This design was run with modified .lib files in place of the original ASAP7 PDK's. Gate delays, capacitances and power were changed (see the excerpt below), so these are not the results of the original ASAP7. The PDK's .lef, .gds and wire RC files are unchanged.

File: config.mk
export PLATFORM = asap7
export DESIGN_NAME = mc_sample_source
export DESIGN_NICKNAME = d
export VERILOG_FILES = /design/src/rtl/mc_sample_pkg.sv /design/src/rtl/mc_lfsr.sv /design/src/rtl/mc_sample_source.sv
export SDC_FILE = /design/constraint.sdc
export NUM_CORES = 2
export LEC_CHECK = 0
export ABC_CLOCK_PERIOD_IN_PS = 2870
export BUFFER_PORTS_ARGS = -buffer_cell BUFx3_ASAP7_75t_R
export CAP_MARGIN = 20
export CELL_PAD_IN_SITES_DETAIL_PLACEMENT = 1
export CELL_PAD_IN_SITES_GLOBAL_PLACEMENT = 1
export CORE_MARGIN = 1
export CORE_UTILIZATION = 55
export CORNER = WC
export CTS_BUF_LIST = BUFx2_ASAP7_75t_R
export CTS_CLUSTER_DIAMETER = 30
export DETAILED_ROUTE_END_ITERATION = 10
export PLACE_DENSITY_LB_ADDON = 0.1
export SLEW_MARGIN = 20
export SYNTH_ARGS = -nofsm -noshare
export SYNTH_HDL_FRONTEND = slang
export SYNTH_SLANG_ARGS = --single-unit
export WC_NLDM_LIB_FILES = /design/modified/asap7sc7p5t_AO_RVT_SS_nldm_211120.lib /design/modified/asap7sc7p5t_INVBUF_RVT_SS_nldm_220122.lib /design/modified/asap7sc7p5t_OA_RVT_SS_nldm_211120.lib /design/modified/asap7sc7p5t_SIMPLE_RVT_SS_nldm_211120.lib /design/modified/asap7sc7p5t_SEQ_RVT_SS_nldm_220123.lib
File: constraint.sdc
# times in ps, capacitances in fF
create_clock -name clk -period 2870 [get_ports clk]
set_input_delay 574 -clock clk [delete_from_list [all_inputs] [get_ports clk]]
set_output_delay 574 -clock clk [all_outputs]
set_load 5 [all_outputs]
File: src/rtl/mc_sample_pkg.sv
// rtl/mc_sample_pkg.sv - states, seed constants and LFSR tap table for the sample source
package mc_sample_pkg;

    typedef enum logic [1:0] {
        ST_IDLE = 2'd0,
        ST_RUN  = 2'd1,
        ST_DONE = 2'd2
    } state_t;

    // Power-on LFSR states; each is truncated to the LFSR width at use.
    localparam logic [32:0] SEED_X = 33'h0_0000_0155;
    localparam logic [32:0] SEED_Y = 33'h0_0000_02A3;
    localparam logic [32:0] SEED_T = 33'h0_0001_5A5B;

    // Per-LFSR whitening so that a single user seed gives three distinct streams.
    localparam logic [32:0] K_X = 33'h0_1357_9BDF;
    localparam logic [32:0] K_Y = 33'h0_2468_ACE1;
    localparam logic [32:0] K_T = 33'h0_0F0F_3C3D;

    // Galois (right-shift) feedback masks of maximal-length polynomials.
    function automatic logic [32:0] lfsr_taps(input int w);
        case (w)
            3:       return 33'h0_0000_0006;
            4:       return 33'h0_0000_000C;
            5:       return 33'h0_0000_0014;
            6:       return 33'h0_0000_0030;
            7:       return 33'h0_0000_0060;
            8:       return 33'h0_0000_00B8;
            9:       return 33'h0_0000_0110;
            10:      return 33'h0_0000_0240;
            11:      return 33'h0_0000_0500;
            12:      return 33'h0_0000_0829;
            13:      return 33'h0_0000_100D;
            14:      return 33'h0_0000_2015;
            15:      return 33'h0_0000_6000;
            16:      return 33'h0_0000_D008;
            17:      return 33'h0_0001_2000;
            18:      return 33'h0_0002_0400;
            19:      return 33'h0_0004_0023;
            20:      return 33'h0_0009_0000;
            21:      return 33'h0_0014_0000;
            22:      return 33'h0_0030_0000;
            23:      return 33'h0_0042_0000;
            24:      return 33'h0_00E1_0000;
            25:      return 33'h0_0120_0000;
            26:      return 33'h0_0200_0023;
            27:      return 33'h0_0400_0013;
            28:      return 33'h0_0900_0000;
            29:      return 33'h0_1400_0000;
            30:      return 33'h0_2000_0029;
            31:      return 33'h0_4800_0000;
            32:      return 33'h0_8020_0003;
            33:      return 33'h1_0008_0000;
            default: return 33'h0_0000_0000;
        endcase
    endfunction

endpackage

File: src/rtl/mc_lfsr.sv
// rtl/mc_lfsr.sv - Galois LFSR with load and advance controls
// Ports: clk, rst_n (async, active-low); advance steps once; load takes load_val
// (an all-zero load_val falls back to DEFAULT_SEED); state is the current register.
module mc_lfsr
    import mc_sample_pkg::*;
#(
    parameter int           W            = 10,
    parameter logic [W-1:0] DEFAULT_SEED = '1
) (
    input  logic         clk,
    input  logic         rst_n,
    input  logic         advance,
    input  logic         load,
    input  logic [W-1:0] load_val,
    output logic [W-1:0] state
);

    localparam logic [W-1:0] TAPS = W'(lfsr_taps(W));

    logic [W-1:0] state_q, state_d;

    always_comb begin
        state_d = state_q;
        if (load) begin
            // All-zero is the lock-up state of an XOR LFSR.
            state_d = (load_val == '0) ? DEFAULT_SEED : load_val;
        end else if (advance) begin
            state_d = (state_q >> 1) ^ (state_q[0] ? TAPS : '0);
        end
    end

    always_ff @(posedge clk or negedge rst_n) begin
        if (!rst_n) begin
            state_q <= DEFAULT_SEED;
        end else begin
            state_q <= state_d;
        end
    end

    assign state = state_q;

endmodule

File: src/rtl/mc_sample_source.sv
// rtl/mc_sample_source.sv - scaled random (x, y, t) sample producer with 2-entry output buffer
// Ports: clk, rst_n (async, active-low); start/abort/load_seed/seed control a run;
// num_samples, x/y bounds and t_max are latched at start; sample_valid/sample_ready
// handshake sample_x/sample_y/sample_t; busy in RUN, done in DONE.
module mc_sample_source
    import mc_sample_pkg::*;
#(
    parameter int WIDTH     = 10,
    parameter int BUF_DEPTH = 2
) (
    input  logic             clk,
    input  logic             rst_n,
    input  logic             start,
    input  logic             abort,
    input  logic             load_seed,
    input  logic [2*WIDTH:0] seed,
    input  logic [WIDTH-1:0] num_samples,
    input  logic [WIDTH-1:0] x_begin,
    input  logic [WIDTH-1:0] x_end,
    input  logic [WIDTH-1:0] y_begin,
    input  logic [WIDTH-1:0] y_end,
    input  logic [2*WIDTH:0] t_max,
    output logic             sample_valid,
    input  logic             sample_ready,
    output logic [WIDTH-1:0] sample_x,
    output logic [WIDTH-1:0] sample_y,
    output logic [2*WIDTH:0] sample_t,
    output logic             busy,
    output logic             done
);

    localparam int TW = 2 * WIDTH + 1;

    state_t                    state_q, state_d;
    logic [WIDTH-1:0]          num_q, num_d, xb_q, xb_d, xe_q, xe_d, yb_q, yb_d, ye_q, ye_d;
    logic [TW-1:0]             tmax_q, tmax_d;
    logic [WIDTH-1:0]          gen_q, gen_d, dlv_q, dlv_d;
    logic                      inflight_q, inflight_d;
    logic [1:0]                occ_q, occ_d;
    logic                      wr_q, wr_d, rd_q, rd_d;
    logic [1:0][WIDTH-1:0]     bx_q, bx_d, by_q, by_d;
    logic [1:0][TW-1:0]        bt_q, bt_d;

    logic                      gen, ld, pop;
    logic [2:0]                fill;
    logic [WIDTH-1:0]          raw_x, raw_y, span_x, span_y, sx, sy;
    logic [TW-1:0]             raw_t, st;
    logic [2*WIDTH-1:0]        prod_x, prod_y;
    logic [2*TW-1:0]           prod_t;

    mc_lfsr #(.W(WIDTH), .DEFAULT_SEED(WIDTH'(SEED_X))) u_lfsr_x (
        .clk(clk), .rst_n(rst_n), .advance(gen), .load(ld),
        .load_val(WIDTH'(seed ^ TW'(K_X))), .state(raw_x)
    );
    mc_lfsr #(.W(WIDTH), .DEFAULT_SEED(WIDTH'(SEED_Y))) u_lfsr_y (
        .clk(clk), .rst_n(rst_n), .advance(gen), .load(ld),
        .load_val(WIDTH'(seed ^ TW'(K_Y))), .state(raw_y)
    );
    mc_lfsr #(.W(TW), .DEFAULT_SEED(TW'(SEED_T))) u_lfsr_t (
        .clk(clk), .rst_n(rst_n), .advance(gen), .load(ld),
        .load_val(seed ^ TW'(K_T)), .state(raw_t)
    );

    // The LFSRs advance on the generate edge, so during the in-flight cycle their
    // outputs already hold this sample's raw values; scaling is combinational.
    assign span_x = (xe_q > xb_q) ? xe_q - xb_q : '0;
    assign span_y = (ye_q > yb_q) ? ye_q - yb_q : '0;
    assign prod_x = {{WIDTH{1'b0}}, raw_x} * {{WIDTH{1'b0}}, span_x};
    assign prod_y = {{WIDTH{1'b0}}, raw_y} * {{WIDTH{1'b0}}, span_y};
    assign prod_t = {{TW{1'b0}}, raw_t} * {{TW{1'b0}}, tmax_q};
    assign sx     = xb_q + WIDTH'(prod_x >> WIDTH);
    assign sy     = yb_q + WIDTH'(prod_y >> WIDTH);
    assign st     = TW'(prod_t >> TW);

    assign sample_valid = (state_q == ST_RUN) && (occ_q != 2'd0);
    assign pop          = sample_valid & sample_ready;
    assign sample_x     = sample_valid ? bx_q[rd_q] : '0;
    assign sample_y     = sample_valid ? by_q[rd_q] : '0;
    assign sample_t     = sample_valid ? bt_q[rd_q] : '0;
    assign busy         = (state_q == ST_RUN);
    assign done         = (state_q == ST_DONE);

    // Occupancy after this edge if nothing new were generated; also the next occupancy.
    assign fill = {1'b0, occ_q} + {2'b00, inflight_q} - {2'b00, pop};

    always_comb begin
        state_d    = state_q;
        num_d      = num_q;
        xb_d       = xb_q;
        xe_d       = xe_q;
        yb_d       = yb_q;
        ye_d       = ye_q;
        tmax_d     = tmax_q;
        gen_d      = gen_q;
        dlv_d      = dlv_q;
        inflight_d = inflight_q;
        occ_d      = occ_q;
        wr_d       = wr_q;
        rd_d       = rd_q;
        bx_d       = bx_q;
        by_d       = by_q;
        bt_d       = bt_q;
        gen        = 1'b0;
        ld         = 1'b0;

        if (abort) begin
            state_d    = ST_IDLE;
            gen_d      = '0;
            dlv_d      = '0;
            inflight_d = 1'b0;
            occ_d      = 2'd0;
            wr_d       = 1'b0;
            rd_d       = 1'b0;
        end else begin
            case (state_q)
                ST_IDLE, ST_DONE: begin
                    if (start) begin
                        num_d   = num_samples;
                        xb_d    = x_begin;
                        xe_d    = x_end;
                        yb_d    = y_begin;
                        ye_d    = y_end;
                        tmax_d  = t_max;
                        gen_d   = '0;
                        dlv_d   = '0;
                        ld      = load_seed;
                        state_d = (num_samples == '0) ? ST_DONE : ST_RUN;
                    end
                end
                ST_RUN: begin
                    gen        = (gen_q < num_q) && (fill < 3'(BUF_DEPTH));
                    inflight_d = gen;
                    gen_d      = gen_q + WIDTH'(gen);
                    occ_d      = fill[1:0];
                    if (inflight_q) begin
                        bx_d[wr_q] = sx;
                        by_d[wr_q] = sy;
                        bt_d[wr_q] = st;
                        wr_d       = ~wr_q;
                    end
                    if (pop) begin
                        rd_d  = ~rd_q;
                        dlv_d = dlv_q + WIDTH'(1);
                    end
                    if (dlv_d == num_q) begin
                        state_d = ST_DONE;
                    end
                end
                default: state_d = ST_IDLE;
            endcase
        end
    end

    always_ff @(posedge clk or negedge rst_n) begin
        if (!rst_n) begin
            state_q    <= ST_IDLE;
            num_q      <= '0;
            xb_q       <= '0;
            xe_q       <= '0;
            yb_q       <= '0;
            ye_q       <= '0;
            tmax_q     <= '0;
            gen_q      <= '0;
            dlv_q      <= '0;
            inflight_q <= 1'b0;
            occ_q      <= 2'd0;
            wr_q       <= 1'b0;
            rd_q       <= 1'b0;
            bx_q       <= '0;
            by_q       <= '0;
            bt_q       <= '0;
        end else begin
            state_q    <= state_d;
            num_q      <= num_d;
            xb_q       <= xb_d;
            xe_q       <= xe_d;
            yb_q       <= yb_d;
            ye_q       <= ye_d;
            tmax_q     <= tmax_d;
            gen_q      <= gen_d;
            dlv_q      <= dlv_d;
            inflight_q <= inflight_d;
            occ_q      <= occ_d;
            wr_q       <= wr_d;
            rd_q       <= rd_d;
            bx_q       <= bx_d;
            by_q       <= by_d;
            bt_q       <= bt_d;
        end
    end

endmodule

File: asap7_excerpts/config.mk
# Excerpt of asap7/config.mk
# The design's config.mk overrides what is set with ?=.
export DONT_USE_CELLS          = *x1p*_ASAP7* *xp*_ASAP7*
export DONT_USE_CELLS          += SDF* ICG*
export MIN_ROUTING_LAYER       ?= M2
export MIN_CLK_ROUTING_LAYER   ?= M4
export MAX_ROUTING_LAYER       ?= M7
File: asap7_excerpts/tech.lef
# Excerpt of asap7/lef/asap7_tech_1x_201209.lef
LAYER M2
  TYPE ROUTING ;
  DIRECTION HORIZONTAL ;
  WIDTH 0.018 ;
  PITCH 0.045 0.036 ;
END M2
LAYER M3
  TYPE ROUTING ;
  DIRECTION VERTICAL ;
  PITCH 0.036 ;
  WIDTH 0.018 ;
END M3
LAYER M4
  TYPE ROUTING ;
  DIRECTION HORIZONTAL ;
  PITCH 0.048 ;
  WIDTH 0.024 ;
END M4
LAYER M5
  TYPE ROUTING ;
  DIRECTION VERTICAL ;
  PITCH 0.048 ;
  WIDTH 0.024 ;
END M5
LAYER M6
  TYPE ROUTING ;
  DIRECTION HORIZONTAL ;
  PITCH 0.064 ;
  WIDTH 0.032 ;
END M6
LAYER M7
  TYPE ROUTING ;
  DIRECTION VERTICAL ;
  PITCH 0.064 ;
  WIDTH 0.032 ;
  TYPE ROUTING ;
  DIRECTION VERTICAL ;
END M7
# Excerpt of asap7/lef/asap7sc7p5t_28_R_1x_220121a.lef
SITE asap7sc7p5t
  CLASS CORE ;
  SIZE 0.054 BY 0.270 ;
END asap7sc7p5t
File: asap7_excerpts/setRC.tcl
# Excerpt of asap7/setRC.tcl
# kohm/um and fF/um, for estimates until the routed wires are extracted.
set_layer_rc -layer M2 -resistance 4.62311E-02 -capacitance 1.84542E-01
set_layer_rc -layer M3 -resistance 3.63251E-02 -capacitance 1.53955E-01
set_layer_rc -layer M4 -resistance 2.03083E-02 -capacitance 1.89434E-01
set_layer_rc -layer M5 -resistance 1.93005E-02 -capacitance 1.71593E-01
set_layer_rc -layer M6 -resistance 1.18619E-02 -capacitance 1.76146E-01
set_layer_rc -layer M7 -resistance 1.25311E-02 -capacitance 1.47030E-01
set_wire_rc -signal -resistance 3.23151E-02 -capacitance 1.73323E-01
set_wire_rc -clock -resistance 5.13971E-02 -capacitance 1.44549E-01
File: asap7_excerpts/modified/cells.lib
/* Modified .lib (not the original ASAP7 values) */
/* An excerpt, not the whole library; the values are the modified ones that the flow read. Cells:
   for some kinds of gate, the type with the most instances after synthesis. It also covers part of
   the worst setup path after layout. Delay tables are given for some arcs of that path, cut to the
   rows and columns near its slews and loads. Of an arc's conditions, only those that set its delay
   on the path are kept. Further tables are examples, with their first few index points only. Units
   and nominal conditions, the same in each file, are given once. Other cells, attributes and tables
   are omitted. */
/* /design/modified/asap7sc7p5t_AO_RVT_SS_nldm_211120.lib (modified) */
library (asap7sc7p5t_AO_RVT_SS_nldm_211120) {
  delay_model : table_lookup;
  capacitive_load_unit (1,ff);
  leakage_power_unit : "1pW";
  time_unit : "1ps";
  voltage_unit : "1V";
  input_threshold_pct_fall : 50;
  input_threshold_pct_rise : 50;
  nom_voltage : 0.63;
  output_threshold_pct_fall : 50;
  output_threshold_pct_rise : 50;
  slew_lower_threshold_pct_fall : 10;
  slew_lower_threshold_pct_rise : 10;
  slew_upper_threshold_pct_fall : 90;
  slew_upper_threshold_pct_rise : 90;
  lu_table_template (delay_template_7x7_x1) {
    variable_1 : input_net_transition;
    variable_2 : total_output_net_capacitance;
  }
  cell (AO21x1_ASAP7_75t_R) {
    area : 0.08748;
    leakage_power () {
      value : 973.298;
    }
    pin (Y) {
      direction : output;
      function : "(A1 * A2) + (B)";
      max_capacitance : 46.08;
    }
    pin (A1) {
      direction : input;
      capacitance : 0.586537;
    }
    pin (A2) {
      direction : input;
      capacitance : 0.602207;
    }
    pin (B) {
      direction : input;
      capacitance : 0.603221;
    }
  }
  cell (AO221x1_ASAP7_75t_R) {
    area : 0.1458;
    pin (Y) {
      direction : output;
      function : "(A1 * A2) + (B1 * B2) + (C)";
      max_capacitance : 46.08;
      timing () {
        related_pin : "C";
        timing_sense : positive_unate;
        timing_type : combinational;
        when : "(A1 * !A2 * B1 * !B2)";
        cell_fall (delay_template_7x7_x1) {
          index_1 ("10, 20, 40");
          index_2 ("0.72, 1.44, 2.88");
          values ( \
            "32.4782, 36.4196, 42.8519", \
            "34.0429, 37.9828, 44.426", \
            "37.2015, 41.1348, 47.5735" \
          );
        }
      }
    }
    pin (A1) {
      direction : input;
      capacitance : 0.498357;
    }
    pin (A2) {
      direction : input;
      capacitance : 0.461322;
    }
    pin (B1) {
      direction : input;
      capacitance : 0.551368;
    }
    pin (B2) {
      direction : input;
      capacitance : 0.51421;
    }
    pin (C) {
      direction : input;
      capacitance : 0.5106;
    }
  }
}
/* /design/modified/asap7sc7p5t_INVBUF_RVT_SS_nldm_220122.lib (modified) */
library (asap7sc7p5t_INVBUF_RVT_SS_nldm_211120) {
  lu_table_template (delay_template_7x7_x1) {
    variable_1 : input_net_transition;
    variable_2 : total_output_net_capacitance;
  }
  cell (BUFx2_ASAP7_75t_R) {
    area : 0.0729;
    leakage_power () {
      value : 999.527;
    }
    pin (Y) {
      direction : output;
      function : "A";
      max_capacitance : 92.16;
      timing () {
        related_pin : "A";
        timing_sense : positive_unate;
        timing_type : combinational;
        cell_rise (delay_template_7x7_x1) {
          index_1 ("5, 10");
          index_2 ("1.44, 2.88");
          values ( \
            "30.5089, 37.131", \
            "32.8803, 39.532" \
          );
        }
      }
    }
    pin (A) {
      direction : input;
      capacitance : 0.62806;
    }
  }
  cell (INVx1_ASAP7_75t_R) {
    area : 0.04374;
    leakage_power () {
      value : 339.436;
    }
    pin (Y) {
      direction : output;
      function : "!A";
      max_capacitance : 46.08;
      timing () {
        related_pin : "A";
        timing_sense : negative_unate;
        timing_type : combinational;
        cell_rise (delay_template_7x7_x1) {
          index_1 ("20, 40, 80");
          index_2 ("1.44, 2.88");
          values ( \
            "14.8213, 21.6935", \
            "19.8514, 27.3103", \
            "26.6411, 36.9438" \
          );
        }
      }
    }
    pin (A) {
      direction : input;
      capacitance : 0.648218;
    }
  }
}
/* /design/modified/asap7sc7p5t_OA_RVT_SS_nldm_211120.lib (modified) */
library (asap7sc7p5t_OA_RVT_SS_nldm_211120) {
  lu_table_template (delay_template_7x7_x1) {
    variable_1 : input_net_transition;
    variable_2 : total_output_net_capacitance;
  }
  cell (OA21x2_ASAP7_75t_R) {
    area : 0.10206;
    leakage_power () {
      value : 1522.36;
    }
    pin (Y) {
      direction : output;
      function : "(A1 * B) + (A2 * B)";
      max_capacitance : 92.16;
    }
    pin (A1) {
      direction : input;
      capacitance : 0.497615;
    }
    pin (A2) {
      direction : input;
      capacitance : 0.526636;
    }
    pin (B) {
      direction : input;
      capacitance : 0.51566;
    }
  }
  cell (OAI21x1_ASAP7_75t_R) {
    area : 0.11664;
    pin (Y) {
      direction : output;
      function : "(!A1 * !A2) + (!B)";
      max_capacitance : 46.08;
      timing () {
        related_pin : "B";
        timing_sense : negative_unate;
        timing_type : combinational;
        when : "(!A1 * A2)";
        cell_fall (delay_template_7x7_x1) {
          index_1 ("10, 20");
          index_2 ("0.72, 1.44");
          values ( \
            "10.1057, 12.6862", \
            "12.7008, 15.3049" \
          );
        }
      }
    }
    pin (A1) {
      direction : input;
      capacitance : 0.997393;
    }
    pin (A2) {
      direction : input;
      capacitance : 0.848136;
    }
    pin (B) {
      direction : input;
      capacitance : 1.13253;
    }
  }
}
/* /design/modified/asap7sc7p5t_SIMPLE_RVT_SS_nldm_211120.lib (modified) */
library (asap7sc7p5t_SIMPLE_RVT_SS_nldm_211120) {
  lu_table_template (delay_template_7x7_x1) {
    variable_1 : input_net_transition;
    variable_2 : total_output_net_capacitance;
  }
  power_lut_template (power_template_7x7_x1) {
    variable_1 : input_transition_time;
    variable_2 : total_output_net_capacitance;
  }
  cell (AND3x1_ASAP7_75t_R) {
    area : 0.08748;
    leakage_power () {
      value : 799.134;
    }
    pin (Y) {
      direction : output;
      function : "(A * B * C)";
      max_capacitance : 46.08;
      timing () {
        related_pin : "C";
        timing_sense : positive_unate;
        timing_type : combinational;
        cell_rise (delay_template_7x7_x1) {
          index_1 ("10, 20, 40");
          index_2 ("0.72, 1.44, 2.88");
          values ( \
            "33.6111, 39.2136, 48.9481", \
            "35.5855, 41.1621, 50.8924", \
            "39.1721, 44.7704, 54.4808" \
          );
        }
      }
    }
    pin (A) {
      direction : input;
      capacitance : 0.576101;
    }
    pin (B) {
      direction : input;
      capacitance : 0.53669;
    }
    pin (C) {
      direction : input;
      capacitance : 0.53586;
    }
  }
  cell (FAx1_ASAP7_75t_R) {
    area : 0.20412;
    leakage_power () {
      value : 1552;
    }
    pin (CON) {
      direction : output;
      function : "(!A * !B) + (!A * !CI) + (!B * !CI)";
      max_capacitance : 46.08;
      internal_power () {
        related_pin : "CI";
        when : "(!A * B)";
        rise_power (power_template_7x7_x1) {
          index_1 ("5, 10");
          index_2 ("0.72, 1.44, 2.88");
          values ( \
            "0.109901, 0.110292, 0.110807", \
            "0.109231, 0.109907, 0.110551" \
          );
        }
      }
    }
    pin (SN) {
      direction : output;
      function : "(A * B * !CI) + (A * !B * CI) + (!A * B * CI) + (!A * !B * !CI)";
      max_capacitance : 46.08;
    }
    pin (A) {
      direction : input;
      capacitance : 1.88319;
    }
    pin (B) {
      direction : input;
      capacitance : 2.06054;
    }
    pin (CI) {
      direction : input;
      capacitance : 1.56363;
    }
  }
  cell (MAJx2_ASAP7_75t_R) {
    area : 0.13122;
    pin (Y) {
      direction : output;
      function : "(A * B) + (A * C) + (B * C)";
      max_capacitance : 92.16;
      timing () {
        related_pin : "B";
        timing_sense : positive_unate;
        timing_type : combinational;
        when : "(A * !C)";
        cell_fall (delay_template_7x7_x1) {
          index_1 ("20, 40, 80");
          index_2 ("1.44, 2.88");
          values ( \
            "47.5183, 52.9743", \
            "53.4708, 59.0112", \
            "64.5474, 70.1343" \
          );
        }
      }
    }
    pin (A) {
      direction : input;
      capacitance : 0.622586;
    }
    pin (B) {
      direction : input;
      capacitance : 1.17178;
    }
    pin (C) {
      direction : input;
      capacitance : 0.988536;
    }
  }
  cell (NAND2x1_ASAP7_75t_R) {
    area : 0.08748;
    leakage_power () {
      value : 836.318;
    }
    pin (Y) {
      direction : output;
      function : "(!A) + (!B)";
      max_capacitance : 46.08;
      timing () {
        related_pin : "A";
        timing_sense : negative_unate;
        timing_type : combinational;
        cell_rise (delay_template_7x7_x1) {
          index_1 ("5, 10, 20");
          index_2 ("0.72, 1.44, 2.88");
          values ( \
            "11.0202, 14.5146, 21.3561", \
            "12.2307, 15.7551, 22.625", \
            "14.8352, 18.3382, 25.2083" \
          );
        }
      }
    }
    pin (A) {
      direction : input;
      capacitance : 0.786164;
    }
    pin (B) {
      direction : input;
      capacitance : 0.785777;
    }
  }
  cell (NOR2x1_ASAP7_75t_R) {
    area : 0.08748;
    leakage_power () {
      value : 676.265;
    }
    pin (Y) {
      direction : output;
      function : "(!A * !B)";
      max_capacitance : 46.08;
      timing () {
        related_pin : "A";
        timing_sense : negative_unate;
        timing_type : combinational;
        cell_rise (delay_template_7x7_x1) {
          index_1 ("5, 10, 20");
          index_2 ("0.72, 1.44");
          values ( \
            "15.0603, 20.0824", \
            "16.8229, 21.8823", \
            "19.8744, 24.9715" \
          );
        }
      }
      internal_power () {
        related_pin : "B";
        rise_power (power_template_7x7_x1) {
          index_1 ("5, 10");
          index_2 ("0.72, 1.44, 2.88");
          values ( \
            "0.119972, 0.121718, 0.122677", \
            "0.116756, 0.11885, 0.120602" \
          );
        }
      }
    }
    pin (A) {
      direction : input;
      capacitance : 1.02482;
    }
    pin (B) {
      direction : input;
      capacitance : 1.04166;
    }
  }
  cell (OR2x2_ASAP7_75t_R) {
    area : 0.08748;
    leakage_power () {
      value : 1293.65;
    }
    pin (Y) {
      direction : output;
      function : "(A) + (B)";
      max_capacitance : 92.16;
    }
    pin (A) {
      direction : input;
      capacitance : 0.425731;
    }
    pin (B) {
      direction : input;
      capacitance : 0.438139;
    }
  }
  cell (OR3x1_ASAP7_75t_R) {
    area : 0.08748;
    pin (Y) {
      direction : output;
      function : "(A) + (B) + (C)";
      max_capacitance : 46.08;
      timing () {
        related_pin : "C";
        timing_sense : positive_unate;
        timing_type : combinational;
        cell_fall (delay_template_7x7_x1) {
          index_1 ("10, 20");
          index_2 ("2.88, 5.76");
          values ( \
            "71.8107, 90.7068", \
            "74.2238, 93.1104" \
          );
        }
      }
    }
    pin (A) {
      direction : input;
      capacitance : 0.494261;
    }
    pin (B) {
      direction : input;
      capacitance : 0.459813;
    }
    pin (C) {
      direction : input;
      capacitance : 0.460282;
    }
  }
  cell (TIEHIx1_ASAP7_75t_R) {
    area : 0.04374;
    leakage_power () {
      value : 0.519119;
    }
    pin (H) {
      direction : output;
      function : "1";
    }
  }
  cell (XNOR2x2_ASAP7_75t_R) {
    area : 0.16038;
    leakage_power () {
      value : 1607.18;
    }
    pin (Y) {
      direction : output;
      function : "(A * B) + (!A * !B)";
      max_capacitance : 92.16;
    }
    pin (A) {
      direction : input;
      capacitance : 0.929257;
    }
    pin (B) {
      direction : input;
      capacitance : 0.884555;
    }
  }
  cell (XOR2x2_ASAP7_75t_R) {
    area : 0.16038;
    pin (Y) {
      direction : output;
      function : "(A * !B) + (!A * B)";
      max_capacitance : 92.16;
      timing () {
        related_pin : "B";
        timing_sense : negative_unate;
        timing_type : combinational;
        when : "A";
        cell_rise (delay_template_7x7_x1) {
          index_1 ("20, 40, 80");
          index_2 ("1.44, 2.88, 5.76");
          values ( \
            "46.3638, 51.5691, 60.5298", \
            "52.142, 57.3329, 66.3086", \
            "60.7591, 65.937, 74.9281" \
          );
        }
      }
    }
    pin (A) {
      direction : input;
      capacitance : 0.872673;
    }
    pin (B) {
      direction : input;
      capacitance : 0.928191;
    }
  }
}
/* /design/modified/asap7sc7p5t_SEQ_RVT_SS_nldm_220123.lib (modified) */
library (asap7sc7p5t_SEQ_RVT_SS_nldm_220123) {
  lu_table_template (delay_template_7x7) {
    variable_1 : input_net_transition;
    variable_2 : total_output_net_capacitance;
  }
  power_lut_template (passive_power_template_7x1) {
    variable_1 : input_transition_time;
  }
  cell (DFFASRHQNx1_ASAP7_75t_R) {
    area : 0.37908;
    leakage_power () {
      value : 1882.06;
    }
    pin (QN) {
      direction : output;
      function : "IQN";
      max_capacitance : 46.08;
      timing () {
        related_pin : "CLK";
        timing_sense : non_unate;
        timing_type : rising_edge;
        cell_fall (delay_template_7x7) {
          index_1 ("40, 80");
          index_2 ("5.76, 11.52, 23.04");
          values ( \
            "151.935, 188.25, 252.784", \
            "164.227, 200.548, 265.024" \
          );
        }
      }
    }
    pin (CLK) {
      direction : input;
      capacitance : 0.538138;
      internal_power () {
        when : "(!D * !RESETN * !SETN * !QN)";
        rise_power (passive_power_template_7x1) {
          index_1 ("5, 10");
          values ( \
            "0.231372, 0.229659" \
          );
        }
      }
    }
    pin (D) {
      direction : input;
      capacitance : 0.654486;
    }
    pin (RESETN) {
      direction : input;
      capacitance : 0.872991;
    }
    pin (SETN) {
      direction : input;
      capacitance : 1.27275;
    }
    ff (IQN,IQNN) {
      clear : "!SETN";
      clocked_on : "CLK";
      next_state : "!D";
      preset : "!RESETN";
    }
  }
}
Results with the modified .lib:
# The excerpt's cells in the synthesized netlist
# synth_cell_usage
cell,n,area_um2
INVx1,901,39.410
NOR2x1,716,62.636
FAx1,464,94.712
BUFx2,274,19.975
AO21x1,241,21.083
XNOR2x2,234,37.529
DFFASRHQNx1,221,83.777
NAND2x1,160,13.997
OR2x2,119,10.410
AND3x1,109,9.535
XOR2x2,106,17.000
MAJx2,96,12.597
OA21x2,96,9.798
OR3x1,73,6.386
OAI21x1,31,3.616
AO221x1,21,3.062
TIEHIx1,1,0.044
types not in the excerpt (28),371,44.994
total,4234,490.559

# Cell delays on the worst setup path of the routed design
# Extracted parasitics: loads include the wires, and delays are computed at the effective capacitance, not at the whole load.
# layout_launch
path_type,register to register
launch_clk_at_ps,242.7
# layout_arcs
cell,arc,edges,input_wire_delay_ps,input_slew_ps,fanout,load_fF,cell_delay_ps,out_arrival_ps
DFFASRHQNx1,CLK to QN,rise to fall,0.0,53.2,7,7.99,169.8,412.5
OA211x2,B to Y,fall to fall,0.4,124.0,1,0.77,71.0,483.9
AO221x1,C to Y,fall to fall,0.1,18.2,2,2.13,40.7,524.7
MAJx2,C to Y,fall to fall,0.2,25.5,1,1.28,46.4,571.3
MAJx2,C to Y,fall to fall,0.2,21.2,2,2.11,48.4,619.9
MAJx2,C to Y,fall to fall,0.2,26.1,1,1.21,46.3,666.3
MAJx2,C to Y,fall to fall,0.1,20.9,2,2.25,48.7,715.2
MAJx2,C to Y,fall to fall,0.3,27.5,1,1.14,46.4,761.9
MAJx2,C to Y,fall to fall,0.1,20.7,1,1.40,45.6,807.6
XOR2x2,B to Y,fall to rise,0.2,20.9,5,4.04,55.1,862.8
AND3x1,C to Y,rise to rise,0.8,33.7,1,2.04,47.6,911.3
FAx1,A to SN,rise to fall,0.2,38.6,1,0.90,72.3,983.7
[... 15 more ...],-,-,-,-,-,-,-,-
OAI21x1,B to Y,rise to fall,0.1,14.0,1,0.59,10.7,1726.1
OR3x1,C to Y,fall to fall,0.1,12.2,2,3.81,78.2,1804.3
MAJx2,B to Y,fall to fall,0.5,62.1,1,1.11,58.3,1863.1
MAJx2,C to Y,fall to fall,0.1,20.8,2,1.87,47.4,1910.6
INVx1,A to Y,fall to rise,0.1,25.1,1,2.10,19.3,1929.9
FAx1,B to CON,rise to fall,0.1,27.1,2,2.40,44.7,1974.7
MAJx2,B to Y,fall to fall,0.2,64.2,1,1.07,58.7,2033.7
MAJx2,C to Y,fall to fall,0.1,21.1,2,2.03,48.1,2081.8
MAJx2,C to Y,fall to fall,0.1,25.9,1,1.11,45.9,2127.8
MAJx2,C to Y,fall to fall,0.1,22.2,1,1.04,44.6,2172.5
XNOR2x2,A to Y,fall to rise,0.1,21.2,2,1.12,40.4,2213.0
OA21x2,A1 to Y,rise to rise,0.1,14.9,1,0.70,23.7,2236.8
# layout_capture
arrival_ps,2236.9
required_time_ps,3063.0
slack_ps,826.1

Results with the modified .lib:
==> metrics.cfg <==
[synthesis]
synth_cell_types = 45
synth_area_leaders = FAx1, DFFASRHQNx1, NOR2x1
synth_ff_type = DFFASRHQNx1
synth.most_common_cell = INVx1
ys_ff_latch = 221
ys_seq_area_share_pct = 17.1
async_reset_ff_share_pct = 100
netlist_instances = 4234
synth.avg_cell_area_sq_um = 0.116
synthTopCellsByCount = INVx1, NOR2x1, FAx1, BUFx2, AO21x1
yosysTopAreaCell = FAx1
synth_top_area_share_pct = 19.3
synth_area_sq_um = 491
yosys_warnings = 1

[critical_path]
rr_worst_depth = 37
path_depth = 37
arrival_ps = 2237
critPathRequiredTime_ps = 3063
path_max_fanout = 7
crit_start = xb_q[1]
r2r-start = xb_q[1]
start_kind = flop
endpoint_kind = flop
cpPeakStageDelay_ps = 170
cpMostUsedCell = MAJx2
crit_slowest_cell = DFFASRHQNx1
crit_type = reg2reg
path_buf_inv = 6
cpLargestDelayFamily = adder cells

[drt]
avgRoutedWirePerCell_um = 2.31
drt_wl_total_um = 11000
first_iter_violations = 710
ant_nets = 0
route.detailed.drc = 0
vias = 34174
firstDrtPassIters = 5
routed_via_density = 7.18

[timing]
fmax_mhz = 489
hold_violations = 0
finalSetupViolations = 0
max_slew_margin_pct = 21.7
rsz0062_at_grt = no
hold_ws_ps = 87.7
finalWorstPathRequiredPeriod_ps = 2044
slew_violations = 0
fin_setup_tns_ps = 0
tightestPinTransition_ps = 250
skew_ps = 33.5
post-route-period-util_pct = 71.2

[cells_and_area]
drive_gt1_share_pct = 25.8
seqCellArea_sq_um = 83.8
antenna_cells = 0
nNetsFinal = 5015
utilization_pct = 58.0
areaGrowthSynthToFinish_pct = 4.72
multi_input_area_sq_um = 346
fillers = 7011

[placement]
hpwl_um = 8780
place.gp.congestion = 0.577
port_buffers = 141

[hold_path]
worstHoldPathType = reg2reg
hold_depth = 1
min-delay-start = by_q[3]

[clock_network]
cts_buffers = 42
post_cts_resized = 0
cts_hold_buf = 0
cts.sinks = 221
clock_latency_ps = 247
path_clk_slew_ps = 56
clk_path_buf_depth = 3
cts-root-buf = BUFx2
tritoncts = done
htreeDepth = 2
cts_setup_buffers = 0

[die]
initial_core_util_pct = 55.4
io_pins = 142
die_x_um = 31.9
rows = 110
die_h_um = 31.9
core_area_sq_um = 885
die_area_sq_um = 1020

[grt]
grt_pass1_wl_um = 17500
gr-usage-all-layers_pct = 13.4
grt_overflow = 0
grt_start_max_net_pins = 86
grt_pass1_vias = 33126

[outcome]
status = finished, final reports clean

[job]
max_cap_viol_count = 0

==> cell usage in the layout, fill, tap and decap left out, types with 4 or more instances in the layout <==
| cell | count |
|---|---|
| NOR3x1 | 8 |
| INVx2 | 7 |
| BUFx6f | 6 |
| INVx1 | 901 |
| AO221x1 | 21 |
| AND3x1 | 109 |
| XOR2x2 | 106 |
| OA31x2 | 6 |
| AO22x1 | 6 |
| BUFx3 | 168 |
| MAJx2 | 96 |
| FAx1 | 464 |
| OR4x1 | 44 |
| NAND3x1 | 7 |
| AND4x1 | 15 |
| TIEHIx1 | 221 |
| OAI21x1 | 31 |
| OA22x2 | 10 |
| AOI22x1 | 18 |
| NOR2x1 | 716 |
| AO32x1 | 5 |
| AO211x2 | 8 |
| INVx3 | 4 |
| AOI211x1 | 12 |
| BUFx2 | 110 |
| BUFx5 | 10 |
| OR5x1 | 7 |
| AOI21x1 | 38 |
| AND2x2 | 88 |
| OA211x2 | 71 |
| DFFASRHQNx1 | 221 |
| AO21x1 | 241 |
| OR3x1 | 73 |
| OR2x2 | 119 |
| INVx4 | 4 |
| OA21x2 | 96 |
| XNOR2x2 | 234 |
| NAND2x1 | 160 |
==> cells by family (layout without fill, tap and decap cells) <==
| family | after synthesis | count (layout) | share of synthesized area [%] |
|---|---|---|---|
| simple gates | 1350 | 1350 | 24.5 |
| buf+inv | 1186 | 1215 | 12.4 |
| compound gates | 576 | 576 | 13.0 |
| fa+ha+maj | 560 | 560 | 21.9 |
| xor+xnor | 340 | 340 | 11.1 |
| flops | 221 | 221 | 17.1 |
| other cells | 1 | 221 | 0.00892 |
==> metrics by stage <==
stage,instance area [sq um],setup slack [ps],cells
2_1_floorplan,500,931,4454
3_3_place_gp,505,875,4661
3_5_place_dp,506,859,4667
4_1_cts,511,824,4741
5_1_grt,514,748,4759
6_report,514,826,4759
==> flip-flops by register name, indices dropped and copies added (netlist names), 2 cells and up <==
| register | flops |
|---|---|
| bt_q | 42 |
| tmax_q | 21 |
| u_lfsr_t.state | 21 |
| bx_q | 20 |
| by_q | 20 |
| dlv_q | 10 |
| gen_q | 10 |
| num_q | 10 |
| u_lfsr_x.state | 10 |
| u_lfsr_y.state | 10 |
| xb_q | 10 |
| xe_q | 10 |
| yb_q | 10 |
| ye_q | 10 |
| occ_q | 2 |
| state_q | 2 |
==> per-layer routing <==
layer / GRT usage [%] / vias up / wire [um]
M6: 0 / 0 / 0
M4: 2.59 / 158 / 1140
M3: 28.2 / 1792 / 5650
M1: - / 12056 / -
M2: 33.0 / 20168 / 4060
M7: 0 / - / 0
M5: 1.48 / 0 / 154
==> layout make-up <==
class,instances,share of cell area [%]
multi-input cells,2826,67.3
flip-flops and latches,221,16.3
inverters,902,7.69
repair buffers,239,4.16
tie cells,221,1.88
well taps,276,1.57
clock buffers,59,0.837
clock inverters,15,0.255
==> path summary, 6_finish.rpt <==
kind | end | slack (ps)
max in group asynchronous | tmax_q[18] | 2046
min reg2reg | by_q[3] | 88
min | by_q[3] | 88
max reg2reg | bx_q[18] | 826
max | bx_q[18] | 826
min in group asynchronous | yb_q[4] | 322
==> worst register-to-register path: cells and delay by family (launching register included) <==
kind,cells,stage delay [ps]
flops,1,170
compound gates,5,172
buf+inv,6,123
xor+xnor,3,165
fa+ha+maj,18,1065
simple gates,5,299
Power is left out: the tool's default activity adds up to more than one toggle a clock period on the data nets, which glitch-free logic cannot reach.
